==> src/rtl/instr_fetch_unit.sv <==
// RV32I instruction fetch front end: issues sequential word fetches over req/gnt/rvalid,
// buffers returned words with their PCs, and discards wrong-path responses after a flush.
module instr_fetch_unit #(
    parameter logic [31:0] RESET_PC = 32'h0000_0000,
    parameter int unsigned DEPTH    = 2
) (
    input  logic        clk,
    input  logic        rst_n,
    output logic        imem_req,
    output logic [31:0] imem_addr,
    input  logic        imem_gnt,
    input  logic        imem_rvalid,
    input  logic [31:0] imem_rdata,
    output logic        id_valid,
    output logic [31:0] id_instr,
    output logic [31:0] id_pc,
    input  logic        id_ready,
    input  logic        flush,
    input  logic [31:0] redirect_pc
);

    localparam int unsigned PTR_W = $clog2(DEPTH);
    localparam int unsigned CNT_W = PTR_W + 1;
    localparam int unsigned SUM_W = CNT_W + 1;

    typedef enum logic {
        FETCH,
        DRAIN
    } state_t;

    state_t             state;
    logic [31:0]        fetch_pc;
    logic [31:0]        resp_pc;
    logic [CNT_W-1:0]   outstanding;
    logic [CNT_W-1:0]   drop_cnt;
    logic [CNT_W-1:0]   count;
    logic [PTR_W-1:0]   rd_ptr;
    logic [PTR_W-1:0]   wr_ptr;
    logic [31:0]        buf_instr [DEPTH];
    logic [31:0]        buf_pc    [DEPTH];

    logic               rsp;
    logic               grant;
    logic               push;
    logic               pop;
    logic [SUM_W-1:0]   credit_used;
    logic [CNT_W-1:0]   drop_next;
    logic [31:0]        target_pc;

    // A response with nothing outstanding is a protocol violation and is ignored.
    assign rsp         = imem_rvalid && (outstanding != '0);
    assign credit_used = SUM_W'(outstanding) + SUM_W'(count);
    assign drop_next   = outstanding - CNT_W'(rsp);
    assign target_pc   = redirect_pc & 32'hFFFF_FFFC;

    // Requests are held off while reset is asserted so the memory never sees a stale fetch.
    assign imem_req  = rst_n && (state == FETCH) && !flush && (credit_used < SUM_W'(DEPTH));
    assign imem_addr = fetch_pc;
    assign grant     = imem_req && imem_gnt;

    assign id_valid  = (count != '0) && !flush;
    assign id_instr  = (count != '0) ? buf_instr[rd_ptr] : '0;
    assign id_pc     = (count != '0) ? buf_pc[rd_ptr]    : '0;
    assign pop       = id_valid && id_ready;
    assign push      = rsp && !flush && (drop_cnt == '0) && (state == FETCH);

    always_ff @(posedge clk) begin
        if (!rst_n) begin
            state       <= FETCH;
            fetch_pc    <= RESET_PC;
            resp_pc     <= RESET_PC;
            outstanding <= '0;
            drop_cnt    <= '0;
            count       <= '0;
            rd_ptr      <= '0;
            wr_ptr      <= '0;
        end else begin
            outstanding <= outstanding + CNT_W'(grant) - CNT_W'(rsp);
            if (grant) begin
                fetch_pc <= fetch_pc + 32'd4;
            end

            if (flush) begin
                // Flush wins over any same-cycle pop or response; the response joins the drop set.
                fetch_pc <= target_pc;
                resp_pc  <= target_pc;
                count    <= '0;
                rd_ptr   <= '0;
                wr_ptr   <= '0;
                drop_cnt <= drop_next;
                state    <= (drop_next != '0) ? DRAIN : FETCH;
            end else begin
                if (push) begin
                    resp_pc <= resp_pc + 32'd4;
                    wr_ptr  <= wr_ptr + PTR_W'(1);
                end
                if (pop) begin
                    rd_ptr <= rd_ptr + PTR_W'(1);
                end
                count <= count + CNT_W'(push) - CNT_W'(pop);

                if (rsp && (drop_cnt != '0)) begin
                    drop_cnt <= drop_cnt - CNT_W'(1);
                    if (drop_cnt == CNT_W'(1)) begin
                        state <= FETCH;
                    end
                end
            end
        end
    end

    // NOTE: buffer storage has no reset; count gates every read, so stale contents are never visible.
    always_ff @(posedge clk) begin
        if (push) begin
            buf_instr[wr_ptr] <= imem_rdata;
            buf_pc[wr_ptr]    <= resp_pc;
        end
    end

endmodule
==> config.mk <==
export PLATFORM = ihp-sg13g2
export DESIGN_NAME = instr_fetch_unit
export DESIGN_NICKNAME = d
export VERILOG_FILES = /design/src/rtl/instr_fetch_unit.sv
export SDC_FILE = /design/constraint.sdc
export NUM_CORES = 1
export LEC_CHECK = 0
export CORE_MARGIN = 22
export CORE_UTILIZATION = 64
export CTS_BUF_LIST = sg13g2_buf_4
export CTS_CLUSTER_SIZE = 4
export DETAILED_ROUTE_END_ITERATION = 10
export DONT_BUFFER_PORTS = 1
export GPL_TIMING_DRIVEN = 0
export PLACE_DENSITY = 0.85
export SETUP_SLACK_MARGIN = 0.15
export SLEW_MARGIN = 25
export SYNTH_ARGS = -nofsm -noshare
export SYNTH_HDL_FRONTEND = slang
export SYNTH_SLANG_ARGS = --single-unit
==> constraint.sdc <==
create_clock -name clk -period 1.55 [get_ports clk]
set_clock_uncertainty 0.05 [all_clocks]
set_input_delay 0.2325 -clock clk [delete_from_list [all_inputs] [get_ports clk]]
set_output_delay 0.2325 -clock clk [all_outputs]
set_load 0.01 [all_outputs]
==> ihp-sg13g2_excerpts/config.mk <==
# Some lines of ihp-sg13g2/config.mk
# The design's config.mk overrides what is set with ?=.
export DONT_USE_CELLS += \
sg13g2_lgcp_1 \
sg13g2_sighold \
sg13g2_slgcp_1 \
sg13g2_dfrbp_2
export MIN_ROUTING_LAYER    ?= Metal2
export MAX_ROUTING_LAYER    ?= Metal5
==> ihp-sg13g2_excerpts/tech.lef <==
# Some lines of ihp-sg13g2/lef/sg13g2_tech.lef
LAYER Metal1
  TYPE ROUTING ;
  DIRECTION HORIZONTAL ;
  PITCH 0.42 ;
  WIDTH 0.16 ;
END Metal1
LAYER Metal2
  TYPE ROUTING ;
  DIRECTION VERTICAL ;
  PITCH 0.48 ;
  WIDTH 0.20 ;
END Metal2
LAYER Metal3
  TYPE ROUTING ;
  DIRECTION HORIZONTAL ;
  PITCH 0.42 ;
  WIDTH 0.20 ;
END Metal3
LAYER Metal4
  TYPE ROUTING ;
  DIRECTION VERTICAL ;
  PITCH 0.48 ;
  WIDTH 0.20 ;
END Metal4
LAYER Metal5
  TYPE ROUTING ;
  DIRECTION HORIZONTAL ;
  PITCH 0.42 ;
  WIDTH 0.20 ;
END Metal5
# Some lines of ihp-sg13g2/lef/sg13g2_stdcell.lef
SITE CoreSite
  CLASS CORE ;
  SIZE 0.48 BY 3.78 ;
END CoreSite
==> ihp-sg13g2_excerpts/setRC.tcl <==
# Some lines of ihp-sg13g2/setRC.tcl
# kohm/um and pF/um, for estimates until the routed wires are extracted.
set_layer_rc -layer Metal2 -resistance 2.53519E-03 -capacitance 1.69121E-04
set_layer_rc -layer Metal3 -resistance 1.54329E-03 -capacitance 1.82832E-04
set_layer_rc -layer Metal4 -resistance 6.31424E-04 -capacitance 1.66454E-04
set_layer_rc -layer Metal5 -resistance 6.84051E-04 -capacitance 8.57431E-05
set_wire_rc -signal -resistance 2.07259E-03 -capacitance 1.73072E-04
set_wire_rc -clock -resistance 2.48603E-03 -capacitance 1.44812E-04
==> ihp-sg13g2_excerpts/cells.lib <==
/* Parts of the Liberty data used for synthesis and timing (excerpt, values as in the source). It
   holds, for a selection of cell families, the type with the most instances after synthesis (run
   1). It also covers part of the worst setup path after layout (run 1). Delay tables are given for
   some arcs of that path, cut to the rows and columns near its slews and loads. Other cells,
   attributes and tables are omitted. */
/* ihp-sg13g2/lib/sg13g2_stdcell_typ_1p20V_25C.lib */
library (sg13g2_stdcell_typ_1p20V_25C) {
  delay_model : table_lookup;
  capacitive_load_unit (1,pf);
  leakage_power_unit : "1pW";
  time_unit : "1ns";
  voltage_unit : "1V";
  nom_temperature : 25;
  nom_voltage : 1.2;
  operating_conditions (sg13g2_stdcell_typ_1p20V_25C) {
    process : 1;
    temperature : 25;
    voltage : 1.2;
  }
  lu_table_template (TIMING_DELAY_7x7ds1) {
    variable_1 : input_net_transition;
    variable_2 : total_output_net_capacitance;
  }
  cell (sg13g2_a21oi_1) {
    area : 9.072;
    cell_leakage_power : 114.477;
    pin (Y) {
      direction : "output";
      function : "!((A1*A2)+B1)";
    }
    pin (A1) {
      direction : "input";
      capacitance : 0.00301392;
      rise_capacitance : 0.00298592;
      fall_capacitance : 0.00304192;
    }
    pin (A2) {
      direction : "input";
      capacitance : 0.00304949;
      rise_capacitance : 0.00309582;
      fall_capacitance : 0.00300316;
    }
    pin (B1) {
      direction : "input";
      capacitance : 0.00287829;
      rise_capacitance : 0.0029488;
      fall_capacitance : 0.00280779;
    }
  }
  cell (sg13g2_buf_4) {
    area : 14.5152;
    pin (X) {
      direction : "output";
      function : "A";
      timing () {
        related_pin : "A";
        timing_sense : positive_unate;
        timing_type : combinational;
        cell_fall (TIMING_DELAY_7x7ds1) {
          index_1 ("0.0186, 0.0966");
          index_2 ("0.001, 0.0936, 0.156");
          values ( \
            "0.0624446, 0.126646, 0.162059", \
            "0.0998451, 0.165055, 0.200625" \
          );
        }
      }
    }
    pin (A) {
      direction : "input";
      capacitance : 0.00370215;
      rise_capacitance : 0.0038592;
      fall_capacitance : 0.00354511;
    }
  }
  cell (sg13g2_buf_8) {
    area : 23.5872;
    pin (X) {
      direction : "output";
      function : "A";
      timing () {
        related_pin : "A";
        timing_sense : positive_unate;
        timing_type : combinational;
        cell_rise (TIMING_DELAY_7x7ds1) {
          index_1 ("0.0186, 0.0966");
          index_2 ("0.001, 0.1872");
          values ( \
            "0.0558704, 0.128711", \
            "0.0936785, 0.167695" \
          );
        }
        cell_fall (TIMING_DELAY_7x7ds1) {
          index_1 ("0.0186, 0.0966, 0.174");
          index_2 ("0.001, 0.1872");
          values ( \
            "0.0630408, 0.128584", \
            "0.100198, 0.166951", \
            "0.124937, 0.193854" \
          );
        }
      }
    }
    pin (A) {
      direction : "input";
      capacitance : 0.00856578;
      rise_capacitance : 0.00870885;
      fall_capacitance : 0.00842272;
    }
  }
  cell (sg13g2_dfrbpq_1) {
    area : 48.9888;
    cell_leakage_power : 510.516;
    pin (Q) {
      direction : "output";
      function : "IQ";
    }
    pin (CLK) {
      direction : "input";
      capacitance : 0.00276968;
      rise_capacitance : 0.00296935;
      fall_capacitance : 0.00253673;
    }
    pin (D) {
      direction : "input";
      capacitance : 0.00141962;
      rise_capacitance : 0.00140953;
      fall_capacitance : 0.00142972;
    }
    pin (RESET_B) {
      direction : "input";
      capacitance : 0.00508666;
      rise_capacitance : 0.00509659;
      fall_capacitance : 0.00507838;
    }
    ff (IQ,IQN) {
      clear : "RESET_B'";
      clocked_on : "CLK";
      next_state : "D";
    }
  }
  cell (sg13g2_dfrbpq_2) {
    area : 50.8032;
    pin (Q) {
      direction : "output";
      function : "IQ";
      timing () {
        related_pin : "CLK";
        timing_sense : non_unate;
        timing_type : rising_edge;
        cell_rise (TIMING_DELAY_7x7ds1) {
          index_1 ("0.0186, 0.0966");
          index_2 ("0.001, 0.0468, 0.078");
          values ( \
            "0.167479, 0.239245, 0.282804", \
            "0.205028, 0.276785, 0.320311" \
          );
        }
      }
    }
    pin (CLK) {
      direction : "input";
      capacitance : 0.00277906;
      rise_capacitance : 0.00297907;
      fall_capacitance : 0.00254571;
    }
    pin (D) {
      direction : "input";
      capacitance : 0.00142328;
      rise_capacitance : 0.00141333;
      fall_capacitance : 0.00143324;
    }
    pin (RESET_B) {
      direction : "input";
      capacitance : 0.00513072;
      rise_capacitance : 0.00514108;
      fall_capacitance : 0.00512209;
    }
    ff (IQ,IQN) {
      clear : "RESET_B'";
      clocked_on : "CLK";
      next_state : "D";
    }
  }
  cell (sg13g2_mux2_1) {
    area : 18.144;
    cell_leakage_power : 246.339;
    pin (X) {
      direction : "output";
      function : "(!S*A0)+(S*A1)";
    }
    pin (A0) {
      direction : "input";
      capacitance : 0.00278055;
      rise_capacitance : 0.00282301;
      fall_capacitance : 0.00273808;
    }
    pin (A1) {
      direction : "input";
      capacitance : 0.00288461;
      rise_capacitance : 0.0029269;
      fall_capacitance : 0.00284232;
    }
    pin (S) {
      direction : "input";
      capacitance : 0.00505031;
      rise_capacitance : 0.00509659;
      fall_capacitance : 0.00500403;
    }
  }
  cell (sg13g2_nand2_1) {
    area : 7.2576;
    cell_leakage_power : 81.2456;
    pin (Y) {
      direction : "output";
      function : "!(A*B)";
    }
    pin (A) {
      direction : "input";
      capacitance : 0.00288593;
      rise_capacitance : 0.00292764;
      fall_capacitance : 0.00284422;
    }
    pin (B) {
      direction : "input";
      capacitance : 0.00297812;
      rise_capacitance : 0.00309603;
      fall_capacitance : 0.0028602;
    }
  }
  cell (sg13g2_nand3_1) {
    area : 9.072;
    pin (Y) {
      direction : "output";
      function : "!(A*B*C)";
      timing () {
        related_pin : "A";
        timing_sense : negative_unate;
        timing_type : combinational;
        cell_fall (TIMING_DELAY_7x7ds1) {
          index_1 ("0.174, 0.3294, 0.6408");
          index_2 ("0.001, 0.0234, 0.039");
          values ( \
            "0.0856332, 0.252329, 0.347774", \
            "0.108146, 0.311207, 0.416124", \
            "0.140848, 0.401689, 0.527262" \
          );
        }
      }
    }
    pin (A) {
      direction : "input";
      capacitance : 0.00287977;
      rise_capacitance : 0.00291574;
      fall_capacitance : 0.0028438;
    }
    pin (B) {
      direction : "input";
      capacitance : 0.00300949;
      rise_capacitance : 0.00311491;
      fall_capacitance : 0.00290407;
    }
    pin (C) {
      direction : "input";
      capacitance : 0.00297917;
      rise_capacitance : 0.00310025;
      fall_capacitance : 0.00285809;
    }
  }
  cell (sg13g2_nor3_2) {
    area : 16.3296;
    pin (Y) {
      direction : "output";
      function : "!(A+B+C)";
      timing () {
        related_pin : "B";
        timing_sense : negative_unate;
        timing_type : combinational;
        cell_rise (TIMING_DELAY_7x7ds1) {
          index_1 ("0.0186, 0.0966");
          index_2 ("0.001, 0.0468, 0.078");
          values ( \
            "0.0646975, 0.269395, 0.406645", \
            "0.0892436, 0.298488, 0.43628" \
          );
        }
      }
    }
    pin (A) {
      direction : "input";
      capacitance : 0.00575969;
      rise_capacitance : 0.00569391;
      fall_capacitance : 0.00582547;
    }
    pin (B) {
      direction : "input";
      capacitance : 0.0057518;
      rise_capacitance : 0.00575015;
      fall_capacitance : 0.00575344;
    }
    pin (C) {
      direction : "input";
      capacitance : 0.00557185;
      rise_capacitance : 0.00574315;
      fall_capacitance : 0.00540054;
    }
  }
  cell (sg13g2_o21ai_1) {
    area : 9.072;
    pin (Y) {
      direction : "output";
      function : "!((A1+A2)*B1)";
      timing () {
        related_pin : "A1";
        timing_sense : negative_unate;
        timing_type : combinational;
        cell_fall (TIMING_DELAY_7x7ds1) {
          index_1 ("0.0186, 0.0966");
          index_2 ("0.001, 0.0234");
          values ( \
            "0.0463427, 0.141384", \
            "0.0732122, 0.176555" \
          );
        }
      }
    }
    pin (A1) {
      direction : "input";
      capacitance : 0.00337155;
      rise_capacitance : 0.00346418;
      fall_capacitance : 0.00327892;
    }
    pin (A2) {
      direction : "input";
      capacitance : 0.0033406;
      rise_capacitance : 0.00352754;
      fall_capacitance : 0.00315366;
    }
    pin (B1) {
      direction : "input";
      capacitance : 0.00320963;
      rise_capacitance : 0.00329962;
      fall_capacitance : 0.00311964;
    }
  }
}
After elaboration in Yosys (flattened, before gate mapping)
Memory sizes are Yosys's and may differ from the RTL's. A register that Yosys moved wholly into a read port is not among the register bits.
Index checks and enable logic that the tools add are counted.
{"block": "word_totals", "ff_bits": 73, "output_inout_bits": 98, "ramBits": 128, "word_cells": 68, "memories": 2}
{"block": "classes", "bitwise_logic": 2, "reduce_logical": 23, "addsub": 11, "eq_ne": 1, "mux": 18, "order_cmp": 1}
{"name": "buf_instr", "depth": 2, "width": 32, "read_ports": 1, "rd_ports_with_merged_regs": 1, "wr": 1, "line": "39", "text": "logic [31:0] buf_instr [DEPTH];"}
{"name": "buf_pc", "depth": 2, "width": 32, "read_ports": 1, "rd_ports_with_merged_regs": 1, "wr": 1, "line": "40", "text": "logic [31:0] buf_pc [DEPTH];"}
{"cell": "$mux 32", "count": 6}
{"cell": "$add 32x3->32 const B", "count": 2}
{"cell": "$reduce_bool 2->1", "count": 8}
{"cell": "$logic_and 1x1->1", "count": 11}
{"cell": "$mux 1", "count": 10}
{"cell": "$sub 2x1->2", "count": 3}
{"cell": "$add 2x1->2", "count": 2}
{"cell": "$mux 2", "count": 2}
{"cell": "$add 2x2->3", "count": 1}
{"cell": "$lt 3x2->1 const B", "count": 1}
{"cell": "$add 1x1->1 const B", "count": 2}
{"cell": "$eq 2x1->1 const B", "count": 1}
{"cell": "$logic_not 2->1", "count": 1}
{"cell": "$not 1->1", "count": 2}
{"cell": "$reduce_and 2->1", "count": 1}
{"cell": "$reduce_or 2->1", "count": 1}
{"cell": "$sub 2x1->2 const B", "count": 1}
{"cell": "$logic_not 1->1", "count": 1}

Logic depth before layout (Yosys ltp)
Gate-level depths: netlist (run 1).
{"block": "logic_depth", "depth_word": 7, "mapped_depth": 9, "ltp_nobuf": 5}

Least setup slack after synthesis (run 1)
Ideal clock, no wire load.
{"block": "synth_path", "kind": "reg2reg", "start": "register fetch_pc[3], in the netlist imem_addr[3]", "end": "register fetch_pc[17], in the netlist imem_addr[17]", "stages_incl_launch_ff": 9, "t_arrival_ns": 1.105, "synth_period_minus_slack_ns": 1.281, "setup_ns": 0.126, "path_slack_ns": 0.269, "path_cell_list": "dfrbpq_1 > and3_1 > buf_4 > and4_1 > buf_4 > buf_8 > nand4_1 > mux2_1 > a21oi_2"}
{"block": "synth_via", "elab_chain_len": 3}
{"item": "start: declaration", "line": "32", "text": "logic [31:0] fetch_pc;"}
{"item": "start signal: assignment", "line": "80", "text": "fetch_pc <= fetch_pc + 32'd4;"}
{"item": "start signal: assignment", "line": "85", "text": "fetch_pc <= target_pc;"}
{"item": "$add 32x3->32", "line": "80"}
{"item": "$mux 32", "line": "79", "text": "if (grant) begin"}
{"item": "$mux 32", "line": "83", "text": "if (flush) begin"}
Every way passes these cells. The select of a mux whose other input is x is not followed.
A chain may end at the register's enable or synchronous reset.

Worst setup path after layout (run 1)
{"block": "layout_path", "start": "register outstanding[1]", "end": "memory buf_pc[1][19]"}
{"block": "layout_via", "elab_chain_len": 7}
{"item": "start: declaration", "line": "34", "text": "logic [CNT_W-1:0] outstanding;"}
{"item": "start signal: assignment", "line": "78", "text": "outstanding <= outstanding + CNT_W'(grant) - CNT_W'(rsp);"}
{"item": "$reduce_bool 2->1", "line": "51", "text": "assign rsp = imem_rvalid && (outstanding != '0);"}
{"item": "$logic_and 1x1->1", "line": "51"}
{"item": "$logic_and 1x1->1 (3 in series)", "line": "65", "text": "assign push = rsp && !flush && (drop_cnt == '0) && (state == FETCH);"}
{"item": "$mux 1", "line": "114", "text": "if (push) begin"}
{"item": "$mux 1 (not written as such)", "line": "116", "text": "buf_pc[wr_ptr] <= resp_pc;"}
{"item": "end: declaration", "line": "40"}
Every way passes these cells.

Use of the excerpt's cells after synthesis (run 1)
{"cell": "dfrbpq_1", "count": 194, "area_um2": 9503.8}
{"cell": "mux2_1", "count": 124, "area_um2": 2249.9}
{"cell": "a21oi_1", "count": 120, "area_um2": 1088.6}
{"cell": "nand2_1", "count": 110, "area_um2": 798.3}
{"cell": "o21ai_1", "count": 48, "area_um2": 435.5}
{"cell": "nand3_1", "count": 25, "area_um2": 226.8}
{"cell": "buf_8", "count": 18, "area_um2": 424.6}
{"cell": "buf_4", "count": 17, "area_um2": 246.8}
{"cell": "nor3_2", "count": 3, "area_um2": 49.0}
{"cell": "types not in the excerpt (27)", "count": 363, "area_um2": 3599.4}
{"cell": "all cells", "count": 1022, "area_um2": 18622.6}

Worst setup path after layout (run 1), arc by arc
Extracted parasitics: loads include the wires, and delays are computed at the effective capacitance, not at the whole load.
{"block": "layout_path_start", "kind": "reg2reg", "launch_clock_arrival_ns": 0.4049}
{"cell": "dfrbpq_2", "pins": "CLK->Q", "edges": "rise->rise", "wire_delay_in_ns": 0.0000, "in_slew_ns": 0.0480, "fanout": 1, "load_pF": 0.0094, "cell_delay_ns": 0.1948, "out_arrival_ns": 0.5997}
{"cell": "buf_8", "pins": "A->X", "edges": "rise->rise", "wire_delay_in_ns": 0.0001, "in_slew_ns": 0.0338, "fanout": 3, "load_pF": 0.0188, "cell_delay_ns": 0.0702, "out_arrival_ns": 0.6699}
{"cell": "o21ai_1", "pins": "A1->Y", "edges": "rise->fall", "wire_delay_in_ns": 0.0001, "in_slew_ns": 0.0233, "fanout": 1, "load_pF": 0.0081, "cell_delay_ns": 0.0782, "out_arrival_ns": 0.7482}
{"cell": "buf_4", "pins": "A->X", "edges": "fall->fall", "wire_delay_in_ns": 0.0001, "in_slew_ns": 0.0645, "fanout": 5, "load_pF": 0.0224, "cell_delay_ns": 0.0993, "out_arrival_ns": 0.8476}
{"cell": "nor3_2", "pins": "B->Y", "edges": "fall->rise", "wire_delay_in_ns": 0.0004, "in_slew_ns": 0.0322, "fanout": 3, "load_pF": 0.0290, "cell_delay_ns": 0.1942, "out_arrival_ns": 1.0422}
{"cell": "nand3_1", "pins": "A->Y", "edges": "rise->fall", "wire_delay_in_ns": 0.0007, "in_slew_ns": 0.2090, "fanout": 1, "load_pF": 0.0118, "cell_delay_ns": 0.1749, "out_arrival_ns": 1.2178}
{"cell": "buf_8", "pins": "A->X", "edges": "fall->fall", "wire_delay_in_ns": 0.0002, "in_slew_ns": 0.1437, "fanout": 7, "load_pF": 0.1413, "cell_delay_ns": 0.1628, "out_arrival_ns": 1.3807}
{"cell": "buf_8", "pins": "A->X", "edges": "fall->fall", "wire_delay_in_ns": 0.0017, "in_slew_ns": 0.0729, "fanout": 1, "load_pF": 0.0197, "cell_delay_ns": 0.0955, "out_arrival_ns": 1.4780}
{"cell": "buf_16", "pins": "A->X", "edges": "fall->fall", "wire_delay_in_ns": 0.0002, "in_slew_ns": 0.0245, "fanout": 2, "load_pF": 0.0460, "cell_delay_ns": 0.0738, "out_arrival_ns": 1.5519}
{"cell": "buf_16", "pins": "A->X", "edges": "fall->fall", "wire_delay_in_ns": 0.0006, "in_slew_ns": 0.0243, "fanout": 8, "load_pF": 0.0605, "cell_delay_ns": 0.0758, "out_arrival_ns": 1.6283}
{"cell": "o21ai_1", "pins": "A2->Y", "edges": "fall->rise", "wire_delay_in_ns": 0.0007, "in_slew_ns": 0.0267, "fanout": 1, "load_pF": 0.0140, "cell_delay_ns": 0.1538, "out_arrival_ns": 1.7828}
{"block": "layout_capture", "t_arrival_ns": 1.7831, "required_ns": 1.7506, "path_slack_ns": -0.0326}

==> results of run 1 <==
[critical path: cells and delay by family, from the launching register on]
family                 cells  cell delay [ps]
buffers and inverters      6              580
AND/OR/NAND/NOR            2              360
AO/OA/AOI/OAI              2              230
flip-flops                 1              190
[routing by layer]
metal   global-route usage  up-vias
Metal1                   -     4385
Metal2               0.383     5235
Metal3               0.196     1049
Metal4              0.0191       19
Metal5                   0        -
[placed cells by master, fill, tap and decap left out, drive strengths merged, types with 11 or more instances in the layout]
master,count
a21oi,121
nand3,25
nor3,12
buf,278
dfrbpq,194
inv,18
nor2,32
and3,13
xnor2,18
o21ai,48
nand4,24
nand2b,70
nor2b,13
and2,23
a22oi,11
tiehi,194
nor4,11
dlygate4sd3,63
mux2,124
and4,17
nand2,110
[final cells by class]
class	count	area [µm²]	share of cell area
sequential	194	9550	0.362
inverter	16	87.1	0.00330
multi-input combinational	710	8570	0.325
clock buffer	49	711	0.0270
timing repair buffer	192	3900	0.148
buffer	100	2120	0.0803
tie	198	1440	0.0545
clock inverter	2	10.9	0.000413
[kinds of logic after synthesis]
kind of cell	synth area share
AND/OR/NAND/NOR	0.181
flip-flops	0.510
AO/OA/AOI/OAI	0.0987
multiplexers	0.121
buffers and inverters	0.0677
XOR/XNOR	0.0203
other	0.000779
[state kept, by name (all words and copies together) (netlist names), named ones only]
register     cells
buf_instr       64
buf_pc          60
imem_addr       30
resp_pc         30
count            2
drop_cnt         2
outstanding      2
rd_ptr           1
state            1
wr_ptr           1
[metrics by stage]
stage	util	worst slack [ps]	total power, mW	hold slack (ps)	setup TNS, ps
2_1_floorplan	-	269	7.97	213	0
3_3_place_gp	0.707	33.7	8.11	221	0
3_5_place_dp	0.723	-387	8.17	229	-11260
4_1_cts	0.855	101	10.6	0.965	0
5_1_grt	0.931	-87.1	11.3	-5.21	-2450
6_report	0.931	-32.6	11.1	11.9	-49.0
[repair_timing]
item / 4_1_cts / 5_1_grt
pin swaps: 63 / 125
resized for setup: 298 / 166
hold buffers: 63 / 0
hold endpoints to repair: 117 / 0
endpoints found under the setup margin: 206 / 219
setup buffers: 19 / 49
[worst min-delay path by stage]
stage	startpoint	to	slack (ps)	cells past startpoint
after floorplan	buf_pc[1][11]$_DFFE_PP_	buf_pc[1][11]$_DFFE_PP_	210	2
after global placement	buf_pc[1][29]$_DFFE_PP_	buf_pc[1][29]$_DFFE_PP_	220	2
after detailed placement	buf_pc[1][2]$_DFFE_PP_	buf_pc[1][2]$_DFFE_PP_	230	2
after CTS	redirect_pc[12]	resp_pc[12]$_SDFFE_PN0P_	1	2
after global routing	redirect_pc[20]	resp_pc[20]$_SDFFE_PN0P_	-5	2
final	redirect_pc[23]	imem_addr[23]$_SDFFE_PN0P_	10	3
[where the power goes]
part | internal (mW) | switching, mW
Combinational | 0.460 | 0.557
Clock | 1.17 | 1.41
Sequential | 7.26 | 0.254
Total | 8.89 | 2.22
==> key figures, run 1 <==
Outcome
  • Status: finished with violations
  • Failing checks: fanout limit, setup timing

STA
  • Final Critical Period: around 1600 ps
  • Slew @ Worst Pin: a little over 300 ps
  • Final Hold Viols: 0
  • Slew Viols, Final: 0
  • Final setup violation count: 5
  • Slew Limit Headroom: 0.876
  • Setup ws final: -32.6 ps
  • Fmax: around 0.63 GHz
  • Unrepaired setup endpoints after global routing: yes
  • Max-fanout violation count: 1
  • Fin crit share: 1.02

Detailed routing
  • Routed Metal2 length: 30200 µm
  • WL per Instance: ~43 µm
  • Post-route ant nets: 0
  • Routed wl Metal3: 23400 µm
  • Max Used Layer: Metal5
  • DRC Markers: 0
  • Wire length on Metal4: between 9000 and 10000 µm
  • Via/cell ratio: around 7.3
  • Initial drt markers: 1266
  • Vias: roughly 11000
  • TritonRoute pass-1 iters: 5
  • Final WL: 62800 µm

Logic synthesis
  • Post-Synthesis Cell Area: approximately 19000 µm²
  • Sequential area share after synthesis: 0.510
  • Synth cell types: 36
  • Area share of the largest cell type after synthesis: 0.510
  • Most numerous cell in the Yosys netlist: dfrbpq_1
  • Cells after synthesis: between 1000 and 1500
  • #FFs+latches synth: 194
  • Post-synth top area cell: dfrbpq_1
  • Synth cell count leaders: dfrbpq_1, mux2_1, a21oi_1
  • Yosys warning total: 1
  • Ranking of synthesized cells by area: dfrbpq_1, mux2_1, a21oi_1
  • Primary FF master, synth: dfrbpq_1
  • Synth Area per Inst: between 15 and 20 µm²

Floorplan
  • Starting Density: 0.657
  • Die height: 215 µm
  • Tapcell count: 0
  • FP Rows: 44
  • Core area: ~28000 µm²
  • Die Area: roughly 46000 µm²
  • DIE WIDTH: between 200 and 250 µm
  • Num ports: about 170

Critical path
  • Path depth of the worst reg2reg path: 10
  • Slowest stage delay, CP: 190 ps
  • R2r setup slk: -30 ps
  • Most Frequent Cell on Critical Path: buf_8
  • End point of the critical path: buf_pc[1][19]$_DFFE_PP_
  • CP Launch Point: outstanding[1]$_SDFF_PN0_
  • Worst-path fanout max: 8
  • Max stage delay cell, worst path: dfrbpq_2
  • CP Launch Type: register
  • CP Capture Type: register
  • Worst-path cell chain: buf_8 > o21ai_1 > buf_4 > nor3_2 > nand3_1 > buf_8 > buf_8 > buf_16 > buf_16 > o21ai_1
  • RR Startpoint: outstanding[1]$_SDFF_PN0_
  • RR Endpoint: buf_pc[1][19]$_DFFE_PP_
  • CP arrival: 1780 ps
  • WP data required: about 1800 ps
  • Crit Path Class: reg -> reg

Clock network
  • Clock-pin slew on the worst setup and hold paths: 50 ps
  • CTS tree: built
  • Clock Sinks: between 150 and 200
  • Num CTS Buffers: 49
  • H-tree depth: 5
  • Clk Latency, worst-skew pair: 420 ps
  • Buffer depth of the longest clock path: 3
  • Root Buffer: buf_4

Global route
  • First-pass GRT wire length: about 73000 µm
  • Global route overflow: 0
  • All-Layer GR Usage: 0.143
  • Vias in the first global route: between 9000 and 10000
  • Initial antenna violation count: 0
  • Largest net degree at the start of global routing: 17

Placement
  • Placed wire-length estimate: 32700 µm
  • PortBufs: 0
  • Gpl congestion: 0.549
  • Placed Cells: around 1300
  • Dpl cell area: between 20000 and 25000 µm²

Job
  • Max Cap Viol: 0

Layout
  • Non-filler cells, final: 1461
  • Fillers: roughly 520
  • Nets: ~1500
  • Share of layout cells above drive strength 1: 0.259
  • Design area: 26400 µm²
  • Area added between synthesis and finish: 41.7%
  • ANT cells: 0

Power
  • Pwr/cell area: roughly 420 nW/µm²
  • Peak supply drop: around 3.9 mV
  • Leak: between 400 and 500 nW

Min path
  • Min-delay worst type: in -> reg
No activity file was read; power rests on OpenSTA's default activity.
==> run 2: changes to the inputs <==
--- a/config.mk
+++ b/config.mk
@@ -6,13 +6,14 @@
 export NUM_CORES = 1
 export LEC_CHECK = 0
 export CORE_MARGIN = 22
-export CORE_UTILIZATION = 64
+export CORE_UTILIZATION = 55
 export CTS_BUF_LIST = sg13g2_buf_4
 export CTS_CLUSTER_SIZE = 4
 export DETAILED_ROUTE_END_ITERATION = 10
 export DONT_BUFFER_PORTS = 1
 export GPL_TIMING_DRIVEN = 0
-export PLACE_DENSITY = 0.85
+export HOLD_SLACK_MARGIN = 0.05
+export PLACE_DENSITY = 0.74
 export SETUP_SLACK_MARGIN = 0.15
 export SLEW_MARGIN = 25
 export SYNTH_ARGS = -nofsm -noshare
==> run 2 against run 1 <==
Effect of this change: the run ends with fanout limit unresolved; sequential power decreased by 0.5%; die area up 13%; register-to-register slack gained 140 ps; first-iteration DRC count down 58%.
==> key figures, run 2 (synthesized netlist as in run 1, its figures left out) <==
Power
  • Pwr/cell area: 422 nW/µm²
  • Design Power: approximately 11 mW
  • Peak supply drop: roughly 12 mV
  • Leak: ~730 nW

Clock network
  • H-tree depth: 5
  • CTS tree: built
  • Clk Latency, worst-skew pair: 400 ps
  • Root Buffer: buf_4
  • Num CTS Buffers: 49
  • Clock Sinks: 194
  • Clock-pin slew on the worst setup and hold paths: around 50 ps
  • Buffer depth of the longest clock path: 3

Critical path
  • Most Frequent Cell on Critical Path: buf_16
  • WP buf/inv: 5
  • Worst-path fanout max: 8
  • R2r setup slk: ~110 ps
  • Slowest stage delay, CP: roughly 200 ps
  • CP arrival: 1160 ps
  • CP Capture Type: primary output
  • CP Launch Type: register
  • Max stage delay cell, worst path: dfrbpq_1
  • Crit-path leading delay family: buffers and inverters
  • WP data required: 1270 ps
  • Worst-path cell chain: buf_8 > nor2_2 > buf_8 > buf_16 > buf_16 > buf_16 > a21oi_2
  • Crit Path Class: reg -> out

Detailed routing
  • Post-route ant nets: 0
  • Final WL: 47200 µm
  • Routed Metal2 length: 24800 µm
  • Via/cell ratio: ~6
  • Wire length on Metal4: approximately 2700 µm
  • DRC Markers: 0
  • Routed wl Metal3: 19800 µm
  • TritonRoute pass-1 iters: 5
  • Vias: just under 9000
  • WL per Instance: ~33 µm
  • Initial drt markers: ~530

Placement
  • Gpl congestion: 0.544
  • Placed Cells: 1279
  • Placed wire-length estimate: between 30000 and 40000 µm
  • PortBufs: 0
  • Post-Place Worst Slack: -450 ps

STA
  • Slew @ Worst Pin: a little under 300 ps
  • Fmax: around 0.7 GHz
  • Final setup violation count: 0
  • Unrepaired setup endpoints after global routing: yes
  • Max-fanout violation count: 1
  • Final Hold Viols: 0
  • Slew Limit Headroom: 0.882
  • Setup ws final: 105 ps
  • Final Critical Period: 1440 ps
  • Hold slack: roughly 87 ps
  • Slew Viols, Final: 0
  • Fin crit share: 0.932

Global route
  • Largest net degree at the start of global routing: 17
  • Initial antenna violation count: 0
  • Global route overflow: 0
  • First-pass GRT wire length: between 60000 and 70000 µm
  • Vias in the first global route: approximately 8800
  • All-Layer GR Usage: 0.115

Layout
  • Largest register by flop count: buf_instr
  • Commonest non-fill, non-tap cells in the layout: tiehi, dfrbpq_1, mux2_1
  • Area added between synthesis and finish: 37.0%
  • Largest register FFs: 64
  • Fin util: 0.765
  • Nets: around 1500
  • Commonest non-fill, non-tap cell in the layout: tiehi
  • Non-filler cells, final: between 1000 and 1500
  • ANT cells: 0
  • Fillers: approximately 1200
  • Share of layout cells above drive strength 1: 0.225
  • Largest registers: buf_instr (64), buf_pc (60)

Floorplan
  • DIE WIDTH: around 230 µm
  • Starting Density: 0.558
  • Num ports: approximately 170
  • Tapcell count: 0
  • Core area: ~33000 µm²
  • FP Rows: 48
  • Die Area: slightly above 50000 µm²
  • Die height: roughly 230 µm

Min path
  • Min-delay worst type: in -> reg

Job
  • Max Cap Viol: 0

Outcome
  • Status: finished with violations
  • Failing checks: fanout limit
## run 2: cell count changes in the layout (fill, tap and decap cells not counted), moves of 5 or more
| cell | before | now |
|---|---|---|
| buf_16 | 67 | 47 |
| nand2_1 | 51 | 71 |
| nand2_2 | 59 | 39 |
| buf_2 | 31 | 22 |
| buf_4 | 63 | 72 |
| nand2b_1 | 63 | 68 |
| nand2b_2 | 7 | 2 |
## run 2: timing repair
action / in CTS / in global routing
endpoints found under the hold margin: 133 / 0
setup buffers: 23 / 31
hold buffers: 66 / 0
resized for setup: 276 / 104
endpoints found under the setup margin: 205 / 210
pin swaps: 42 / 87
## run 2: worst register-to-register path, delay by kind of cell, from the launching register on
family	cells	stage delay, ps
xor gates and xnor gates	1	140
buffers and inverters	4	330
DFF	1	190
AOI/OAI and AO/OA	1	110
and+or+nand+nor	3	510
## run 2: worst paths after layout
path,from,endpoint,depth (start not counted)
worst max-delay path,count[1]$_SDFF_PP0_,id_pc[29],7
worst min register to register,buf_pc[1][19]$_DFFE_PP_,buf_pc[1][19]$_DFFE_PP_,2
worst max register to register,outstanding[1]$_SDFF_PN0_,imem_addr[11]$_SDFFE_PN0P_,9
worst min-delay path,rst_n,count[0]$_SDFF_PP0_,3
## run 2: power breakdown
part / switching (mW) / internal (mW)
Clock: 1.21 / 1.16
Combinational: 0.451 / 0.466
Sequential: 0.203 / 7.27
## run 2: routing by layer
metal	GRT usage	share of wire
Metal3	0.172	0.42
Metal4	0.00504	0.056
Metal2	0.299	0.52
Metal5	0	0.00032
## run 2: area by class of cell
cell class,count,area (µm²),share of cell area
Buffer,100,1890,0.0741
Multi-Input combinational cell,710,8440,0.331
Inverter,16,87.1,0.00341
Sequential cell,194,9540,0.374
Clock inverter,2,10.9,0.000427
Timing Repair Buffer,181,3400,0.133
Clock buffer,49,711,0.0279
Tie cell,198,1440,0.0563
## run 2: metrics by stage
stage               area [µm²]  TNS [ps]
floorplan                20000         0
global placement         20000         0
detailed placement       20500    -11630
CTS                      24200         0
global route             25500     -7.29
finish                   25500         0
==> run 3: changes to the inputs <==
==> constraint.sdc (replaced) <==
create_clock -name clk -period 1.55 [get_ports clk]
set_clock_uncertainty 0.05 [all_clocks]
set_input_delay 0.2325 -clock clk [delete_from_list [all_inputs] [get_ports clk]]
set_output_delay 0.2325 -clock clk [all_outputs]
set_load 0.005 [all_outputs]
==> run 3 against run 2 <==
Effect of this change: the run still ends with fanout limit unresolved; via count up 1.4%; clock power about the same; fmax down 0.16%; critical path depth is 4 higher; first-iteration DRC count is 12% higher; die area unchanged; clock-buffer cell count did not move; core utilization is 0.63 points higher; global-route usage about the same; non-clock buffer count rose by 8; power rose by 0.32%; critical endpoint is now imem_addr[8]$_SDFFE_PN0P_; largest power group unchanged.
==> key figures, run 3 (synthesized netlist as in run 1, its figures left out) <==
Outcome
  • Status: finished with violations
  • Failing checks: fanout limit

STA
  • Slew Viols, Final: 0
  • Setup TNS Final: 0 ps
  • Fin crit share: 0.933
  • Final setup violation count: 0
  • Fmax: between 0.6 and 0.7 GHz
  • Setup ws final: a little over 100 ps
  • Max-fanout violation count: 1
  • Hold slack: between 90 and 100 ps
  • Unrepaired setup endpoints after global routing: yes
  • Final Hold Viols: 0
  • Final Critical Period: between 1000 and 1500 ps
  • Slew @ Worst Pin: between 200 and 300 ps
  • Slew Limit Headroom: 0.885

Clock network
  • H-tree depth: 5
  • Clk Latency, worst-skew pair: 400 ps
  • Clock Sinks: about 190
  • Clock-pin slew on the worst setup and hold paths: 50 ps
  • CTS tree: built
  • Buffer depth of the longest clock path: 3
  • Root Buffer: buf_4
  • Num CTS Buffers: 49

Job
  • Max Cap Viol: 0

Layout
  • Share of layout cells above drive strength 1: 0.233
  • ANT cells: 0
  • Design area: 25700 µm²
  • Nets: about 1500
  • Fin util: 0.771
  • Area added between synthesis and finish: 38.2%
  • Largest registers: buf_instr (64), buf_pc (60)
  • Non-filler cells, final: about 1500
  • Largest register by flop count: buf_instr
  • Commonest non-fill, non-tap cells in the layout: tiehi, dfrbpq_1, mux2_1
  • Largest register FFs: 64
  • Commonest non-fill, non-tap cell in the layout: tiehi

Min path
  • HP Start: rst_n
  • Min-delay worst type: in -> reg
  • Hold Path Stages: 3
  • Worst Hold End: wr_ptr$_SDFFE_PP0P_

Global route
  • First-pass GRT wire length: slightly below 70000 µm
  • Vias in the first global route: 8868
  • All-Layer GR Usage: 0.116
  • Global route overflow: 0
  • Initial antenna violation count: 0
  • Largest net degree at the start of global routing: 17

Floorplan
  • DIE WIDTH: about 230 µm
  • Tapcell count: 0
  • Die height: 228 µm
  • Core area: roughly 33000 µm²
  • Die Area: 52000 µm²
  • FP Rows: 48
  • Num ports: about 170
  • Starting Density: 0.558

Placement
  • Post-Place Worst Slack: -450 ps
  • Dpl cell area: approximately 20000 µm²
  • Placed Cells: between 1000 and 1500
  • Gpl congestion: between 0.5 and 0.6
  • PortBufs: 0
  • Placed wire-length estimate: 32700 µm

Critical path
  • RR Startpoint: outstanding[1]$_SDFF_PN0_
  • RR Endpoint: imem_addr[8]$_SDFFE_PN0P_
  • Path depth of the worst reg2reg path: 11
  • CP Capture Type: register
  • Worst-path fanout max: 8
  • Crit Path Class: reg -> reg
  • CP Launch Type: register
  • CP arrival: ~1700 ps
  • WP data required: ~1800 ps
  • R2r setup slk: 100 ps

Detailed routing
  • TritonRoute pass-1 iters: 4
  • Max Used Layer: Metal4
  • DRC Markers: 0
  • Via/cell ratio: approximately 6.2
  • Routed Metal2 length: around 25000 µm
  • Initial drt markers: a little under 600
  • Routed wl Metal3: between 20000 and 25000 µm
  • Final WL: ~48000 µm
  • Post-route ant nets: 0
  • WL per Instance: roughly 33 µm
  • Wire length on Metal4: around 2800 µm
  • Vias: about 9000

Power
  • Leak: between 700 and 800 nW
  • Design Power: around 11 mW
  • Peak supply drop: between 7 and 8 mV
  • Pwr/cell area: about 420 nW/µm²
run 3: cell count changes in the layout (fill, tap and decap cells not counted), sizes merged:
cell | previous run | this run
buf | 264 | 272
run 3: area by class of cell:
class / instances / area [µm²]
Buffer: 100 / 2010
Clock buffer: 49 / 711
Clock inverter: 2 / 10.9
Fill cell: 1211 / 7630
Inverter: 16 / 87.1
Multi-Input combinational cell: 710 / 8480
Sequential cell: 194 / 9540
Tie cell: 198 / 1440
Timing Repair Buffer: 189 / 3450
run 3: critical path, cell delays in order (launching register included):
cell and delay [ps]:
dfrbpq_1 190, buf_8 80, nor3_2 120, and4_2 250
buf_8 100, buf_16 80, buf_16 70, buf_16 70
buf_1 90, a21o_1 120, a21oi_1 70, nor2_1 60
run 3: worst max-delay path by stage:
stage / startpoint / to / slack [ps] / depth (start not counted)
2_1_floorplan: imem_addr[2]$_SDFFE_PN0P_ / imem_addr[17]$_SDFFE_PN0P_ / 290 / 8
3_3_place_gp: flush / imem_addr[11]$_SDFFE_PN0P_ / 10 / 8
3_5_place_dp: flush / imem_addr[22]$_SDFFE_PN0P_ / -450 / 10
4_1_cts: register / id_pc[29] / 80 / 7
5_1_grt: register / id_pc[29] / 20 / 7
6_report: outstanding[1]$_SDFF_PN0_ / imem_addr[8]$_SDFFE_PN0P_ / 100 / 11
run 3: power breakdown:
group          switching (mW)  internal, mW
Clock                    1.24          1.16
Sequential              0.199          7.27
Combinational           0.455         0.469
run 3: repair_timing:
item | 4_1_cts | 5_1_grt
hold buffers | 66 | 0
gates resized for setup | 293 | 105
hold endpoints to repair | 133 | 0
setup buffers | 27 | 35
pin swaps | 51 | 95
endpoints found under the setup margin | 205 | 212
run 3: per-layer routing:
metal,track usage,vias up
Metal1,-,4388
Metal2,0.294,4288
Metal3,0.175,326
Metal4,0.00785,0
Metal5,0,-
